--- src/rtl/mbist_fail_log.sv ---
// rtl/mbist_fail_log.sv - MBIST compare-event fail logger with verdict, counters and readout FIFO
module mbist_fail_log #(
    parameter int ADDR_W  = 8,
    parameter int DATA_W  = 8,
    parameter int PHASE_W = 4,
    parameter int DEPTH   = 8,
    parameter int CNT_W   = 16
) (
    input  logic                              CLK,
    input  logic                              nRESET,
    input  logic                              MBISTEN,
    input  logic                              TEST_START,
    input  logic                              TEST_END,
    input  logic                              CMP_VALID,
    input  logic [ADDR_W-1:0]                 CMP_ADDR,
    input  logic [DATA_W-1:0]                 CMP_EXP,
    input  logic [DATA_W-1:0]                 CMP_ACT,
    input  logic [PHASE_W-1:0]                CMP_PHASE,
    output logic                              LOG_VALID,
    input  logic                              LOG_READY,
    output logic [PHASE_W+ADDR_W+DATA_W-1:0]  LOG_DATA,
    output logic [CNT_W-1:0]                  FAIL_CNT,
    output logic [ADDR_W-1:0]                 FIRST_ADDR,
    output logic                              OVERFLOW,
    output logic                              BUSY,
    output logic                              DONE,
    output logic                              PASS
);
    localparam int PTR_W   = $clog2(DEPTH);
    localparam int ENTRY_W = PHASE_W + ADDR_W + DATA_W;
    localparam logic [PTR_W:0] FULL_CNT = (PTR_W+1)'(DEPTH);
    localparam logic [CNT_W-1:0] CNT_MAX = '1;

    typedef enum logic [1:0] {ST_IDLE, ST_RUN, ST_DONE} state_t;

    state_t              state_q, state_d;
    logic [CNT_W-1:0]    fail_cnt_q, fail_cnt_d;
    logic [ADDR_W-1:0]   first_addr_q, first_addr_d;
    logic                overflow_q, overflow_d;
    logic [PTR_W-1:0]    wr_ptr_q, wr_ptr_d;
    logic [PTR_W-1:0]    rd_ptr_q, rd_ptr_d;
    logic [PTR_W:0]      count_q, count_d;
    logic [ENTRY_W-1:0]  mem_q [DEPTH];

    logic start_w, take_w, fail_w, full_w, pop_w, push_w;
    logic [ENTRY_W-1:0] entry_w;

    // A start restarts the test; any compare or pop in that cycle is discarded.
    assign start_w = TEST_START & MBISTEN;
    assign take_w  = (state_q == ST_RUN) & MBISTEN & CMP_VALID & ~start_w;
    assign fail_w  = take_w & (CMP_ACT != CMP_EXP);
    assign full_w  = (count_q == FULL_CNT);
    assign pop_w   = (count_q != '0) & LOG_READY & ~start_w;
    assign push_w  = fail_w & (~full_w | pop_w);
    assign entry_w = {CMP_PHASE, CMP_ADDR, CMP_EXP ^ CMP_ACT};

    // Next-state logic: losing MBISTEN always parks the logger in IDLE.
    always_comb begin
        state_d = state_q;
        if (!MBISTEN) begin
            state_d = ST_IDLE;
        end else if (TEST_START) begin
            state_d = ST_RUN;
        end else if (state_q == ST_RUN && TEST_END) begin
            state_d = ST_DONE;
        end
    end

    // Next values for counters, first-fail address, overflow flag and FIFO pointers.
    always_comb begin
        fail_cnt_d   = fail_cnt_q;
        first_addr_d = first_addr_q;
        overflow_d   = overflow_q;
        wr_ptr_d     = wr_ptr_q;
        rd_ptr_d     = rd_ptr_q;
        count_d      = count_q;
        if (start_w) begin
            fail_cnt_d   = '0;
            first_addr_d = '0;
            overflow_d   = 1'b0;
            wr_ptr_d     = '0;
            rd_ptr_d     = '0;
            count_d      = '0;
        end else begin
            if (fail_w) begin
                if (fail_cnt_q != CNT_MAX) begin
                    fail_cnt_d = fail_cnt_q + CNT_W'(1);
                end
                if (fail_cnt_q == '0) begin
                    first_addr_d = CMP_ADDR;
                end
                if (full_w && !pop_w) begin
                    overflow_d = 1'b1;
                end
            end
            if (push_w) begin
                wr_ptr_d = wr_ptr_q + PTR_W'(1);
            end
            if (pop_w) begin
                rd_ptr_d = rd_ptr_q + PTR_W'(1);
            end
            if (push_w && !pop_w) begin
                count_d = count_q + (PTR_W+1)'(1);
            end else if (pop_w && !push_w) begin
                count_d = count_q - (PTR_W+1)'(1);
            end
        end
    end

    // Control and status registers with asynchronous reset.
    always_ff @(posedge CLK or negedge nRESET) begin
        if (!nRESET) begin
            state_q      <= ST_IDLE;
            fail_cnt_q   <= '0;
            first_addr_q <= '0;
            overflow_q   <= 1'b0;
            wr_ptr_q     <= '0;
            rd_ptr_q     <= '0;
            count_q      <= '0;
        end else begin
            state_q      <= state_d;
            fail_cnt_q   <= fail_cnt_d;
            first_addr_q <= first_addr_d;
            overflow_q   <= overflow_d;
            wr_ptr_q     <= wr_ptr_d;
            rd_ptr_q     <= rd_ptr_d;
            count_q      <= count_d;
        end
    end

    // FIFO storage; contents need no reset since reads are masked when empty.
    always_ff @(posedge CLK) begin
        if (push_w) begin
            mem_q[wr_ptr_q] <= entry_w;
        end
    end

    assign LOG_VALID  = (count_q != '0);
    assign LOG_DATA   = LOG_VALID ? mem_q[rd_ptr_q] : '0;
    assign FAIL_CNT   = fail_cnt_q;
    assign FIRST_ADDR = first_addr_q;
    assign OVERFLOW   = overflow_q;
    assign BUSY       = (state_q == ST_RUN);
    assign DONE       = (state_q == ST_DONE);
    assign PASS       = (state_q == ST_DONE) && (fail_cnt_q == '0);
endmodule

--- config.mk ---
export PLATFORM = ihp-sg13g2
export DESIGN_NAME = mbist_fail_log
export DESIGN_NICKNAME = d
export VERILOG_FILES = /design/src/rtl/mbist_fail_log.sv
export SDC_FILE = /design/constraint.sdc
export NUM_CORES = 1
export LEC_CHECK = 0
export ABC_AREA = 1
export BUFFER_PORTS_ARGS = -buffer_cell sg13g2_buf_1
export CAP_MARGIN = 25
export CORE_MARGIN = 20
export CORE_UTILIZATION = 59
export DETAILED_ROUTE_END_ITERATION = 7
export HOLD_SLACK_MARGIN = 0.08
export PLACE_DENSITY = 0.82
export REMOVE_ABC_BUFFERS = 1
export SETUP_SLACK_MARGIN = 0.5
export SYNTH_ARGS = -nofsm -noshare
export SYNTH_HDL_FRONTEND = slang
export SYNTH_SLANG_ARGS = --single-unit
export TNS_END_PERCENT = 50
--- constraint.sdc ---
create_clock -name CLK -period 1.8 [get_ports CLK]
set_input_delay 0.09 -clock CLK [delete_from_list [all_inputs] [get_ports CLK]]
set_output_delay 0.09 -clock CLK [all_outputs]
set_load 0.005 [all_outputs]
Word-level counts from Yosys, hierarchy flattened
Memories as Yosys holds them, arrays and structs flattened.
Cells that the tools add are included.
{"block": "classes", "add_sub_neg": 5, "eq_ne": 6, "muxes": 22, "bitwise": 12, "n_reduce_logical": 19}
{"op": "16-bit two-way mux", "count": 3}
{"op": "8-bit two-way mux", "count": 3}
{"op": "20-bit two-way mux", "count": 1}
{"op": "16-bit by 1-bit adder with 16-bit output (second input constant)", "count": 1}
{"op": "16-bit logical NOT", "count": 1}
{"op": "16-bit inequality test (second input constant)", "count": 1}
{"op": "3-bit two-way mux", "count": 4}
{"op": "4-bit two-way mux", "count": 3}
{"op": "2-bit nonzero test", "count": 6}
{"op": "1-bit AND", "count": 8}
{"op": "8-bit inequality test", "count": 1}
{"op": "8-bit XOR", "count": 1}
{"op": "3-bit by 1-bit adder with 3-bit output (second input constant)", "count": 2}
{"op": "2-bit two-way mux", "count": 3}
{"op": "2-bit AND reduction", "count": 3}
{"op": "1-bit logical AND", "count": 5}
{"op": "1-bit two-way mux", "count": 5}
{"op": "4-bit by 1-bit adder with 4-bit output (second input constant)", "count": 1}
{"op": "4-bit == test (second input constant)", "count": 1}
{"op": "4-bit nonzero test", "count": 1}
{"op": "4-bit by 1-bit subtractor with 4-bit output (second input constant)", "count": 1}
{"op": "3-bit by 1-bit inequality test with 1-bit output (second input constant)", "count": 1}
{"op": "3-bit nonzero test", "count": 1}
{"op": "2-bit by 1-bit == test with 1-bit output (second input constant)", "count": 1}
{"op": "other kinds (4)", "count": 6}
{"block": "totals", "register_bits": 37, "ramBits": 160, "inputBits": 35, "n_memories": 1}
{"name": "mem_q", "depth": 8, "width": 20, "rd": 1, "rd_ports_with_merged_regs": 0, "write_ports": 1, "line_no": "43", "rtl": "logic [ENTRY_W-1:0] mem_q [DEPTH];"}

Longest topological paths before layout
Gate-level depths: netlist of run 1.
{"block": "depth", "word_depth": 11, "mapped_depth": 15, "ltp_nobuf": 13}

Worst setup path before layout of run 1
OpenSTA, ideal clock, no wires.
{"block": "synth_path", "kind": "flip-flop to flip-flop", "startpoint": "reg fail_cnt_q[0] (netlist: FAIL_CNT[0])", "endpoint": "reg fail_cnt_q[11] (netlist: FAIL_CNT[11])", "arrival_time_ns": 1.512, "setup_slack_ns": 0.168, "stages_incl_launch_ff": 13, "path_cell_list": "dfrbpq_1 nand2_2 nor3_2 nand4_1 nor3_2 nand4_1 nor3_2 nand3_1 buf_4 nand2_2 buf_8 nand3_1 nand2_1"}
{"block": "synth_via", "elab_chain_len": 4}
{"element": "from (decl)", "line_no": "37", "rtl": "logic [CNT_W-1:0] fail_cnt_q, fail_cnt_d;"}
{"element": "from (signal assigned)", "line_no": "122", "rtl": "fail_cnt_q <= fail_cnt_d;"}
{"element": "16-bit by 1-bit adder with 16-bit output", "line_no": "87", "rtl": "fail_cnt_d = fail_cnt_q + CNT_W'(1);"}
{"element": "16-bit two-way mux", "line_no": "86", "rtl": "if (fail_cnt_q != CNT_MAX) begin"}
{"element": "16-bit two-way mux", "line_no": "85", "rtl": "if (fail_w) begin"}
{"element": "16-bit two-way mux", "line_no": "77", "rtl": "if (start_w) begin"}
Several ways; a longest one is shown, not always the timed one. The select of a mux whose other input is x is not followed.
A chain may end at the register's enable or synchronous reset.

Worst setup path in the final report of run 1
{"block": "layout_path", "startpoint": "reg fail_cnt_q[2] (netlist: FAIL_CNT[2])", "endpoint": "reg fail_cnt_q[12] (netlist: FAIL_CNT[12])"}
Same word-level chain as after synthesis.

==> metrics.csv, run 1 <==
stage;metric;value;unit
critical_path;crit_type;reg -> reg;
pwr;p_leak;486;nW
yosys;syn_avg_cell_area;16.0;sq um
route;avgViaCountPerCell;7.29;
yosys;synth.cell_area;17000;sq um
placement;portBuffers;83;
timing;setup_slack;-0.107;ns
placement;dp_slack;0.0396;ns
floorplan;taps;0;
route;drt_iter0_drc;1763;
grt;antenna_found_initial;0;
clock_network;cts_buffers;49;
yosys;synth_warnings;1;
route;drc;0;
finish;drive_gt1_frac;0.231;
clock_network;cts_buffer_depth;3;
clock_network;clock-sinks;197;
timing;fin_crit_sh;1.06;
timing;rsz0062_at_grt;true;
finish;layout.nets;1602;
floorplan;placementRows;44;
critical_path;reg2reg_to;FAIL_CNT[12];
floorplan;dieArea;44100;sq um
yosys;synth_compound_gate_area_share;0.140;
yosys;synthSimpleGateAreaFrac;0.226;
grt;gr-total-overflow;0;
floorplan;start_util;0.605;
timing;whs;0.133;ns
yosys;ys_types;25;
yosys;synthCells;1067;
timing;setup_tns;-0.961;ns
floorplan;core_area;28200;sq um
timing;setup_viol;15;
timing;slew_headroom;0.890;
clock_network;clk_pin_slew;0.03;ns
critical_path;r2r_start;FAIL_CNT[2];
critical_path;cp_common_cell;nor3_2;
hold_path;holdPathEnd;mem_q[7][2];
timing;hold_viol;0;
route;postRouteAntennaNets;0;
pwr;p_per_area;581;nW/um^2
critical_path;r2r_cells;12;
hold_path;hold_class;in -> reg;
status;status;finished with violations;
yosys;ys_ff_latch;197;
route;wl_per_cell;38.8;um
timing;final_max_slew_viol_count;0;
yosys;synthXorXnorAreaFrac;0.0119;
yosys;synth.yosys.seq_area_share;0.566;
hold_path;holdPathStages;4;
grt;grt_start_max_net_pins;17;
grt;grt_pass1_wl;70700;um
critical_path;critPathRequiredTime;2.05;ns
critical_path;crit_fanout;7;
grt;grt_usage;0.140;
floorplan;io_pins;84;
clock_network;htree_num_levels;5;
timing;tightest_slew;0.276;ns
finish;layout_commonest_cell;buf_1;
placement;place_congestion;0.520;
yosys;synth_comb_area_leader;simple AND/OR/NAND/NOR gates;
route;vias;11400;
critical_path;cp-end-kind;flip-flop;
floorplan;chipWidth;210;um
status;failed_checks;fanout limit, setup timing;
timing;fmax;524;MHz
placement;hpwlAfterDp;25900;um
timing;finClkSkew;0.0130;ns
timing;post-route-min-period;1.91;ns
floorplan;die_y;210;um
hold_path;hp-start;CMP_ACT[2];
clock_network;cts-root-buf;buf_8;
pwr;ir_drop;0.0129;V
route;routed_wl;60900;um
finish;mostFrequentLayoutCells;buf_1 (189), dfrbpq_1 (185), tiehi (160);
grt;grt_pass1_vias;9633;
critical_path;critical-path-slowest-cell;nand3_1;
critical_path;max_stage_delay;0.23;ns
critical_path;worst_setup_path_start_kind;flip-flop;
run;max_cap_violations;0;
clock_network;cts_tree;built;
clock_network;clkLatencyLatePin;0.39;ns
route;dr.pass1.iters;5;
critical_path;reg2reg_slack;-0.11;ns
finish;diodes;0;
timing;drv_fanout;1;
yosys;muxShareOfSynthArea;0;
finish;area_growth;47.5;%
critical_path;path_cells;inv_1, nor3_2, nand4_1, nor3_2, nand4_1, buf_2, nor3_2, nand3_1, nand2_2, buf_8, nand3_1, nand2_1;
critical_path;arrival;2.16;ns
[flip-flops by register name, summed over array words and instances (netlist names)]
signal / count
wr_ptr_q: 3
state_q: 2
count_q: 4
FIRST_ADDR: 8
OVERFLOW: 1
mem_q: 160
rd_ptr_q: 3
FAIL_CNT: 16
[worst max path at each step]
stage / startpoint / to / slack, ns
3_3_place_gp: FAIL_CNT[0] / FAIL_CNT[3] / 0.16
3_5_place_dp: FAIL_CNT[0] / FAIL_CNT[0] / 0.04
6_report: FAIL_CNT[2] / FAIL_CNT[12] / -0.11
4_1_cts: FAIL_CNT[0] / FAIL_CNT[14] / 0.27
5_1_grt: FAIL_CNT[2] / FAIL_CNT[2] / -0.1
2_1_floorplan: state_q[0] / mem_q[7][0] / -0.49
[area by class of cell]
class	count	area [sq um]
Timing Repair Buffer	369	5440
Inverter	60	343
Tie cell	160	1160
Clock buffer	49	1500
Sequential cell	197	9670
Multi-Input combinational cell	730	6990
Clock inverter	5	27.2
Fill cell	656	3040
[layer usage]
metal | wire, um | share of wire | up-vias | GRT usage
Metal5 | 369 | 0.0061 | - | 0
Metal4 | 11600 | 0.19 | 66 | 0.0260
Metal3 | 21700 | 0.36 | 1336 | 0.179
Metal2 | 27200 | 0.45 | 5460 | 0.381
Metal1 | - | - | 4587 | -
[logic make-up (layout without fill, tap and decap cells)]
group,after synthesis,in the layout
compound gates,257,257
buf+inv,139,483
flops,197,197
simple gates,459,459
xor+xnor,14,14
other cells,1,160
[critical path, delay by kind of cell (launching register included)]
family                 cells  cell delay [ns]
AND/OR/NAND/NOR            9             1.23
buffers and inverters      3             0.32
flip-flops                 1             0.22
[synthesized netlist by cell type (all sizes together)]
master	count	area share
dfrbpq	197	0.57
nand2	172	0.074
o21ai	131	0.070
a21oi	96	0.051
nand3	94	0.050
nor2	82	0.035
buf	79	0.036
inv	60	0.019
nand2b	57	0.030
a22oi	28	0.018
and3	22	0.016
nand4	13	0.0083
xnor2	12	0.010
nor3	7	0.0050
nor2b	6	0.0032
nor4	4	0.0026
a21o	2	0.0015
and2	2	0.0011
xor2	2	0.0017
tiehi	1	0.00043
[what timing repair did]
action                                  4_1_cts  5_1_grt
gates resized for setup                     278      182
endpoints found under the setup margin      211      213
hold endpoints to repair                     55        0
pin swaps                                    40       33
setup buffers                                82       48
hold buffers                                 18        0
[through the flow]
stage          power (mW)   util  instances  area [sq um]
5_1_grt              14.9  0.892       1570         25100
4_1_cts              13.7  0.829       1522         23400
3_3_place_gp         8.71  0.685       1368         19300
3_5_place_dp         8.77  0.685       1368         19300
6_report             14.6  0.892       1570         25100
2_1_floorplan        7.82      -       1147         17600
[where the power goes]
group	internal (mW)	switching, mW
Sequential	6.35	0.182
Combinational	1.73	2.12
Clock	2.65	1.56
Note: power is estimated with default switching activity, not from simulation.
==> inputs of run 2 (changes only) <==
--- a/config.mk
+++ b/config.mk
@@ -9,10 +9,10 @@
 export BUFFER_PORTS_ARGS = -buffer_cell sg13g2_buf_1
 export CAP_MARGIN = 25
 export CORE_MARGIN = 20
-export CORE_UTILIZATION = 59
+export CORE_UTILIZATION = 57
 export DETAILED_ROUTE_END_ITERATION = 7
 export HOLD_SLACK_MARGIN = 0.08
-export PLACE_DENSITY = 0.82
+export PLACE_DENSITY = 0.79
 export REMOVE_ABC_BUFFERS = 1
 export SETUP_SLACK_MARGIN = 0.5
 export SYNTH_ARGS = -nofsm -noshare
==> run 2 against run 1 <==
Against the previous run: first-iteration DRC count shrank 43%; global-route usage shrank 2.0 points; wire length shrank 16%; sequential cell count is the same; sequential power is essentially flat; clock-buffer cell count is the same; via count shrank 8.5%; largest cell class unchanged; non-clock buffer count shrank 13; the run still ends with fanout limit, setup timing unresolved; sequential share of layout area grew 0.42 points; clock skew shrank 0.0056 ns.
==> metrics.csv, run 2 (same netlist as run 1, synthesis figures left out) <==
stage;metric;value;unit;change
pwr;power;14.3;mW;-2.4%
clock_network;clkLatencyLatePin;0.38;ns;about the same
critical_path;worst_setup_path_start_kind;flip-flop;;
finish;mostFrequentLayoutCells;dfrbpq_1 (183), buf_1 (180), tiehi (160);;
status;failed_checks;fanout limit, setup timing;;
timing;tightest_slew;0.292;ns;+0.0165 ns
timing;finClkSkew;0.00739;ns;-0.00564 ns
timing;setup_viol;13;;-2
finish;layout_commonest_cell;dfrbpq_1;;
floorplan;die_y;213;um;+1.4%
clock_network;cts_tree;built;;
grt;grt_usage;0.120;;-0.0197
status;status;finished with violations;;
hold_path;hold_class;in -> reg;;
route;vias;10500;;-8.5%
grt;grt_start_max_net_pins;17;;unchanged
timing;hold_viol;0;;unchanged
route;drt_iter0_drc;1005;;-43%
critical_path;critical-path-slowest-cell;nand4_1;;
finish;area_growth;46.0;%;
critical_path;endpoint;FAIL_CNT[14];;
grt;gr-usage-metal4;0.00927;;-0.0168
finish;layout.nets;1589;;-0.81%
critical_path;crit_fanout;8;;+1
grt;grt_pass1_wl;62700;um;-11%
clock_network;clock-sinks;197;;unchanged
grt;use_metal2;0.325;;-0.0557
critical_path;path_depth;12;;unchanged
finish;largest_reg_flops;160;;unchanged
placement;hpwlAfterDp;25700;um;-0.75%
route;routed_wl;50900;um;-16%
timing;setup_slack;-0.0537;ns;+0.0533 ns
timing;slew_headroom;0.884;;-0.00659
timing;post-route-min-period;1.85;ns;-0.0533 ns
timing;setup_tns;-0.277;ns;+0.684 ns
timing;final_max_slew_viol_count;0;;unchanged
timing;drv_fanout;1;;unchanged
route;postRouteAntennaNets;0;;unchanged
finish;multi_input_area;6880;sq um;-1.6%
timing;rsz0062_at_grt;true;;
floorplan;taps;0;;unchanged
grt;gr-max-usage-layer;Metal2;;
grt;gr-total-overflow;0;;unchanged
hold_path;hp-start;CMP_ACT[6];;
grt;grt_pass1_vias;9152;;-5.0%
placement;portBuffers;83;;unchanged
placement;place_congestion;0.509;;-2.2%
floorplan;dieArea;45300;sq um;+2.8%
floorplan;start_util;0.581;;-0.0233
floorplan;io_pins;84;;unchanged
run;max_cap_violations;0;;unchanged
floorplan;core_area;29300;sq um;+4.0%
clock_network;clk_pin_slew;0.03;ns;about the same
critical_path;r2r_cells;12;;unchanged
critical_path;reg2reg_to;FAIL_CNT[14];;
clock_network;cts_buffers;49;;unchanged
finish;drive_gt1_frac;0.218;;-0.0135
critical_path;cp_top_family;simple AND/OR/NAND/NOR gates;;
clock_network;cts_buffer_depth;3;;unchanged
critical_path;arrival;2.11;ns;-0.05 ns
finish;largest_register;mem_q;;
critical_path;cp-end-kind;flip-flop;;
route;avgViaCountPerCell;6.73;;-7.7%
finish;fillers;849;;+29%
clock_network;htree_num_levels;5;;unchanged
grt;metal3_usage;0.165;;-0.0133
timing;fin_crit_sh;1.03;;-0.0296
placement;dp_slack;0.0605;ns;+0.0209 ns
floorplan;chipWidth;213;um;+1.4%
grt;antenna_found_initial;0;;unchanged
timing;fmax;539;MHz;+2.9%
floorplan;placementRows;45;;+2.3%
critical_path;critPathRequiredTime;2.05;ns;about the same
critical_path;r2r_start;FAIL_CNT[0];;
pwr;ir_drop;0.00814;V;-37%
clock_network;cts-root-buf;buf_8;;
route;wl_per_cell;32.7;um;-16%
critical_path;cp_common_cell;nor3_2;;
finish;diodes;0;;unchanged
critical_path;max_stage_delay;0.24;ns;about the same
critical_path;crit_buf_inv;2;;-1
critical_path;reg2reg_slack;-0.05;ns;+0.05 ns
route;drc;0;;unchanged
finish;register_area;9680;sq um;about the same
critical_path;crit_type;reg -> reg;;
critical_path;path_cells;nand2_2, nor3_2, nand4_1, nor3_2, buf_1, nand4_1, nor3_2, nand3_1, nand2_2, buf_8, nand3_1, nand2_1;;
critical_path;cp-startpoint;FAIL_CNT[0];;
route;dr.pass1.iters;5;;unchanged
pwr;p_per_area;573;nW/um^2;-1.3%
pwr;p_leak;553;nW;+14%
## run 2: cell count changes in the layout (fill, tap and decap cells not counted), sizes merged
cell | previous run | this run
dlygate4sd2 | 1 | 0
buf | 400 | 389
dlygate4sd3 | 17 | 16
## run 2: how the worst min path moves through the flow
stage | cells after the start | slack [ns] | end
2_1_floorplan | 0 | 0.19 | FAIL_CNT[0]
3_3_place_gp | 3 | 0.26 | state_q[1]
3_5_place_dp | 3 | 0.27 | mem_q[7][9]
4_1_cts | 4 | 0.12 | state_q[0]
5_1_grt | 4 | 0.16 | mem_q[7][6]
6_report | 4 | 0.15 | mem_q[7][6]
## run 2: layout make-up
type	instances	share of cell area
clock inverters	5	0.00109
clock buffers	49	0.0605
inverters	60	0.0144
repair buffers	356	0.212
flip-flops and latches	197	0.389
tie cells	160	0.0467
multi-input cells	730	0.276
## run 2: metrics by stage
step                instance area [sq um]  hold slack (ns)  cells   util
floorplan                           17600            0.187   1147      -
detailed placement                  19300            0.269   1366  0.658
CTS                                 23200            0.117   1508  0.790
finish                              24900            0.152   1557  0.849
global route                        24900            0.162   1557  0.849
global placement                    19300            0.264   1366  0.658
## run 2: where the power goes
part	internal, mW	switching (mW)
registers	6.36	0.179
logic	1.75	1.85
clock network	2.65	1.46
total	10.8	3.49
## run 2: worst reg2reg max path, stage delays in order, from the launching register on
cell and delay [ns]:
dfrbpq_2 0.19, nand2_2 0.07, nor3_2 0.13, nand4_1 0.24
nor3_2 0.13, buf_1 0.11, nand4_1 0.18, nor3_2 0.13
nand3_1 0.15, nand2_2 0.10, buf_8 0.10, nand3_1 0.12
nand2_1 0.07
## run 2: repair_timing
| item | in CTS | in global routing |
|---|---|---|
| gates resized for setup | 254 | 186 |
| hold buffers | 16 | 0 |
| endpoints found under the hold margin | 53 | 0 |
| pin swaps | 41 | 39 |
| setup buffers | 72 | 49 |
| cloned | 0 | 0 |
| setup endpoints to repair | 211 | 215 |
## run 2: routing by layer
metal / vias to the layer above / wire (um)
Metal5: - / 84
Metal4: 14 / 7100
Metal3: 916 / 18900
Metal2: 4980 / 24800
Metal1: 4565 / -
==> inputs of run 3 (changes only) <==
--- a/config.mk
+++ b/config.mk
@@ -5,7 +5,6 @@
 export SDC_FILE = /design/constraint.sdc
 export NUM_CORES = 1
 export LEC_CHECK = 0
-export ABC_AREA = 1
 export BUFFER_PORTS_ARGS = -buffer_cell sg13g2_buf_1
 export CAP_MARGIN = 25
 export CORE_MARGIN = 20
==> run 3 against run 2 <==
Against the previous run: the flow finishes with violations (fanout limit); worst setup slack improved by 0.19 ns; combinational power shrank 16%; utilization shrank 6.7 points; synthesized area grew 0.15%; sequential share of layout area grew 3.2 points; non-clock buffer count down 79; critical path depth down 2; register-to-register slack improved by 0.19 ns; synthesized cell count shrank 27%; sequential cell count did not move; fmax increased by 12%; sequential power fell by 2%; critical path type unchanged.
==> metrics.csv, run 3 <==
stage;metric;value;unit;change
critical_path;arrival;1.88;ns;-0.23 ns
yosys;ys_types;30;;+20%
clock_network;cts_buffer_depth;3;;unchanged
grt;grt_start_max_net_pins;17;;unchanged
finish;diodes;0;;unchanged
critical_path;cp_common_cell;buf_2;;
finish;largest_register;mem_q;;
placement;numPlacedInstances;1039;;-24%
clock_network;clock-sinks;197;;unchanged
yosys;synth_warnings;1;;unchanged
pwr;clkPwrFrac;0.298;;+0.009
critical_path;max_stage_delay;0.19;ns;-0.05 ns
critical_path;critPathRequiredTime;2.02;ns;-0.03 ns
timing;drv_fanout;1;;unchanged
placement;place_area;18800;sq um;-2.5%
yosys;syn_avg_cell_area;21.8;sq um;+37%
pwr;p_seq_frac;0.477;;+0.018
placement;place_congestion;0.502;;-1.4%
critical_path;worst_setup_path_start_kind;flip-flop;;
timing;fin_crit_sh;0.923;;-0.107
finish;mostFrequentLayoutCells;dfrbpq_1 (188), tiehi (160), buf_1 (142);;
route;dr.pass1.iters;4;;-1
yosys;yosys.area.top_type;dfrbpq_1;;
finish;fillers;964;;+14%
clock_network;clkLatencyLatePin;0.39;ns;about the same
finish;area_growth;34.7;%;
pwr;p_int;10.8;mW;+0.32%
finish;largest_reg_flops;160;;unchanged
hold_path;hold_class;in -> reg;;
placement;portBuffers;83;;unchanged
finish;final_cell_area;23000;sq um;-7.6%
grt;grt_usage;0.101;;-0.0188
critical_path;r2r_cells;10;;-2
finish;layout_commonest_cell;dfrbpq_1;;
finish;post-route-util;0.782;;-0.0668
pwr;p_leak;627;nW;+13%
status;status;finished with violations;;
yosys;synthCells;782;;-27%
route;routed_wl;39600;um;-22%
clock_network;cts-root-buf;buf_8;;
floorplan;chipWidth;213;um;about the same
yosys;synth_commonest_cells;dfrbpq_1 (197), nand2_1 (111), mux2_1 (99);;
grt;grt_pass1_wl;52400;um;-16%
route;postRouteAntennaNets;0;;unchanged
pwr;combPwrFrac;0.225;;-0.028
timing;hold_viol;0;;unchanged
yosys;ys_ff_latch;197;;unchanged
route;drt_iter0_drc;533;;-47%
finish;multi_input_area;6810;sq um;-0.98%
pwr;ir_drop;0.00601;V;-26%
critical_path;path_cells;nor2b_2, buf_1, nand3_1, a221oi_1, buf_2, buf_2, nand3_1, buf_2, buf_4, o21ai_1;;
timing;post-route-min-period;1.66;ns;-0.192 ns
floorplan;start_util;0.581;;-0.000751
critical_path;crit_fanout;8;;unchanged
grt;gr-total-overflow;0;;unchanged
floorplan;io_pins;84;;unchanged
critical_path;cp-end-kind;flip-flop;;
timing;tightest_slew;0.265;ns;-0.0267 ns
floorplan;taps;0;;unchanged
yosys;synth-main-ff-cell;dfrbpq_1;;
status;failed_checks;fanout limit;;
timing;setup_viol;0;;-13
finish;layout.cells.non_filler;1192;;-23%
floorplan;die_y;213;um;about the same
yosys;yosys.area.top_type_share;0.565;;-0.000877
yosys;synth.yosys.seq_area_share;0.565;;-0.000877
route;avgViaCountPerCell;6.36;;-5.5%
timing;fmax;602;MHz;+12%
clock_network;clk_pin_slew;0.03;ns;about the same
placement;hpwlAfterDp;22200;um;-13%
finish;layout.nets;1224;;-23%
clock_network;htree_num_levels;5;;unchanged
pwr;p_per_area;587;nW/um^2;+2.5%
critical_path;critical-path-slowest-cell;dfrbpq_2;;
floorplan;dieArea;45400;sq um;+0.12%
grt;grt_pass1_vias;7322;;-20%
route;drc;0;;unchanged
timing;finClkSkew;0.00760;ns;+0.000208 ns
route;wl_per_cell;33.2;um;+1.6%
floorplan;placementRows;45;;unchanged
hold_path;holdPathStages;4;;unchanged
finish;register_area;9670;sq um;about the same
timing;setup_tns;0;ns;+0.277 ns
finish;drive_gt1_frac;0.191;;-0.0265
yosys;synth.cell_area;17100;sq um;+0.15%
run;max_cap_violations;0;;unchanged
timing;slew_headroom;0.894;;+0.0107
pwr;swShare;0.200;;-0.0448
timing;final_max_slew_viol_count;0;;unchanged
floorplan;core_area;29400;sq um;+0.28%
clock_network;cts_tree;built;;
timing;rsz0062_at_grt;true;;
grt;antenna_found_initial;0;;unchanged
yosys;synth_area_leaders;dfrbpq_1 (57%), mux2_1 (11%), mux4_1 (8.9%);;
yosys;synth.most_common_cell;dfrbpq_1;;
critical_path;crit_type;reg -> reg;;
clock_network;cts_buffers;49;;unchanged
pwr;p_sw;2.70;mW;-23%
route;vias;7581;;-28%
pwr;power;13.5;mW;-5.3%
## run 3: cell types whose count changed in the layout (fill, tap and decap cells not counted), sizes merged, moves of 6 or more
cell and change:
a21oi -67, xor2 +6, o21ai -54, nor2 -52
nand2 -61, mux4 +40, buf -82, inv -54
mux2 +99, nand2b -36, nand3 -76, and3 -18
a22oi -27
## run 3: worst max-delay path: cells and delay by family (launching register included)
kind                   cells  cell delay, ns
buffers and inverters      5            0.60
and+or+nand+nor            3            0.39
AOI/OAI and AO/OA          2            0.34
DFF                        1            0.19
## run 3: final cells by class
type / instances / area share
clock buffer: 49 / 0.0654
timing repair buffer: 277 / 0.164
tie: 160 / 0.0505
multi-input combinational: 498 / 0.296
clock inverter: 5 / 0.00118
sequential: 197 / 0.421
inverter: 6 / 0.00197
## run 3: path summary, 6_finish.rpt
| path | from | to | slack (ns) |
|---|---|---|---|
| max in group asynchronous | nRESET | wr_ptr_q[1] | 0.84 |
| hold / removal | CMP_ACT[1] | mem_q[6][1] | 0.15 |
| min in group asynchronous | nRESET | FAIL_CNT[15] | 0.40 |
| setup / recovery | state_q[0] | mem_q[2][4] | 0.14 |
| setup reg to reg | state_q[0] | mem_q[2][4] | 0.14 |
| hold reg to reg | mem_q[5][4] | mem_q[5][4] | 0.28 |
## run 3: cells by family (layout without fill, tap and decap cells)
logic type,after synthesis,after routing,share of synthesized area
AO/OA/AOI/OAI,111,111,0.0603
buffers and inverters,86,337,0.0503
XOR/XNOR,24,24,0.0204
flip-flops,197,197,0.565
other,1,160,0.000425
multiplexers,139,139,0.195
AND/OR/NAND/NOR,224,224,0.109
## run 3: power groups by stage
stage                     sequential (mW)  clock (mW)  combinational (mW)
after floorplan                      6.64           0                1.50
final                                6.43        4.03                3.03
after global routing                 6.45        4.21                3.18
after detailed placement             6.48           0                2.10
after CTS                            6.43        4.00                2.51
after global placement               6.48           0                2.07
## run 3: timing repair
action	CTS	global route
pin swaps	13	18
setup buffers	46	34
resized for setup	127	131
setup endpoints to repair	209	211
hold buffers	19	0
endpoints found under the hold margin	62	0
## run 3: through the flow
stage / setup slack, ns / hold WS [ns]
CTS: 0.417 / 0.0813
finish: 0.138 / 0.153
global placement: 0.130 / 0.257
detailed placement: 0.0724 / 0.260
global route: 0.0634 / 0.126
floorplan: -0.622 / 0.172
## run 3: metal layers
metal | wire length (um) | GRT usage | vias up
Metal1 | - | - | 3604
Metal3 | 15200 | 0.146 | 345
Metal2 | 21500 | 0.270 | 3630
Metal4 | 2860 | 0.00364 | 2
Metal5 | 8 | 0 | -
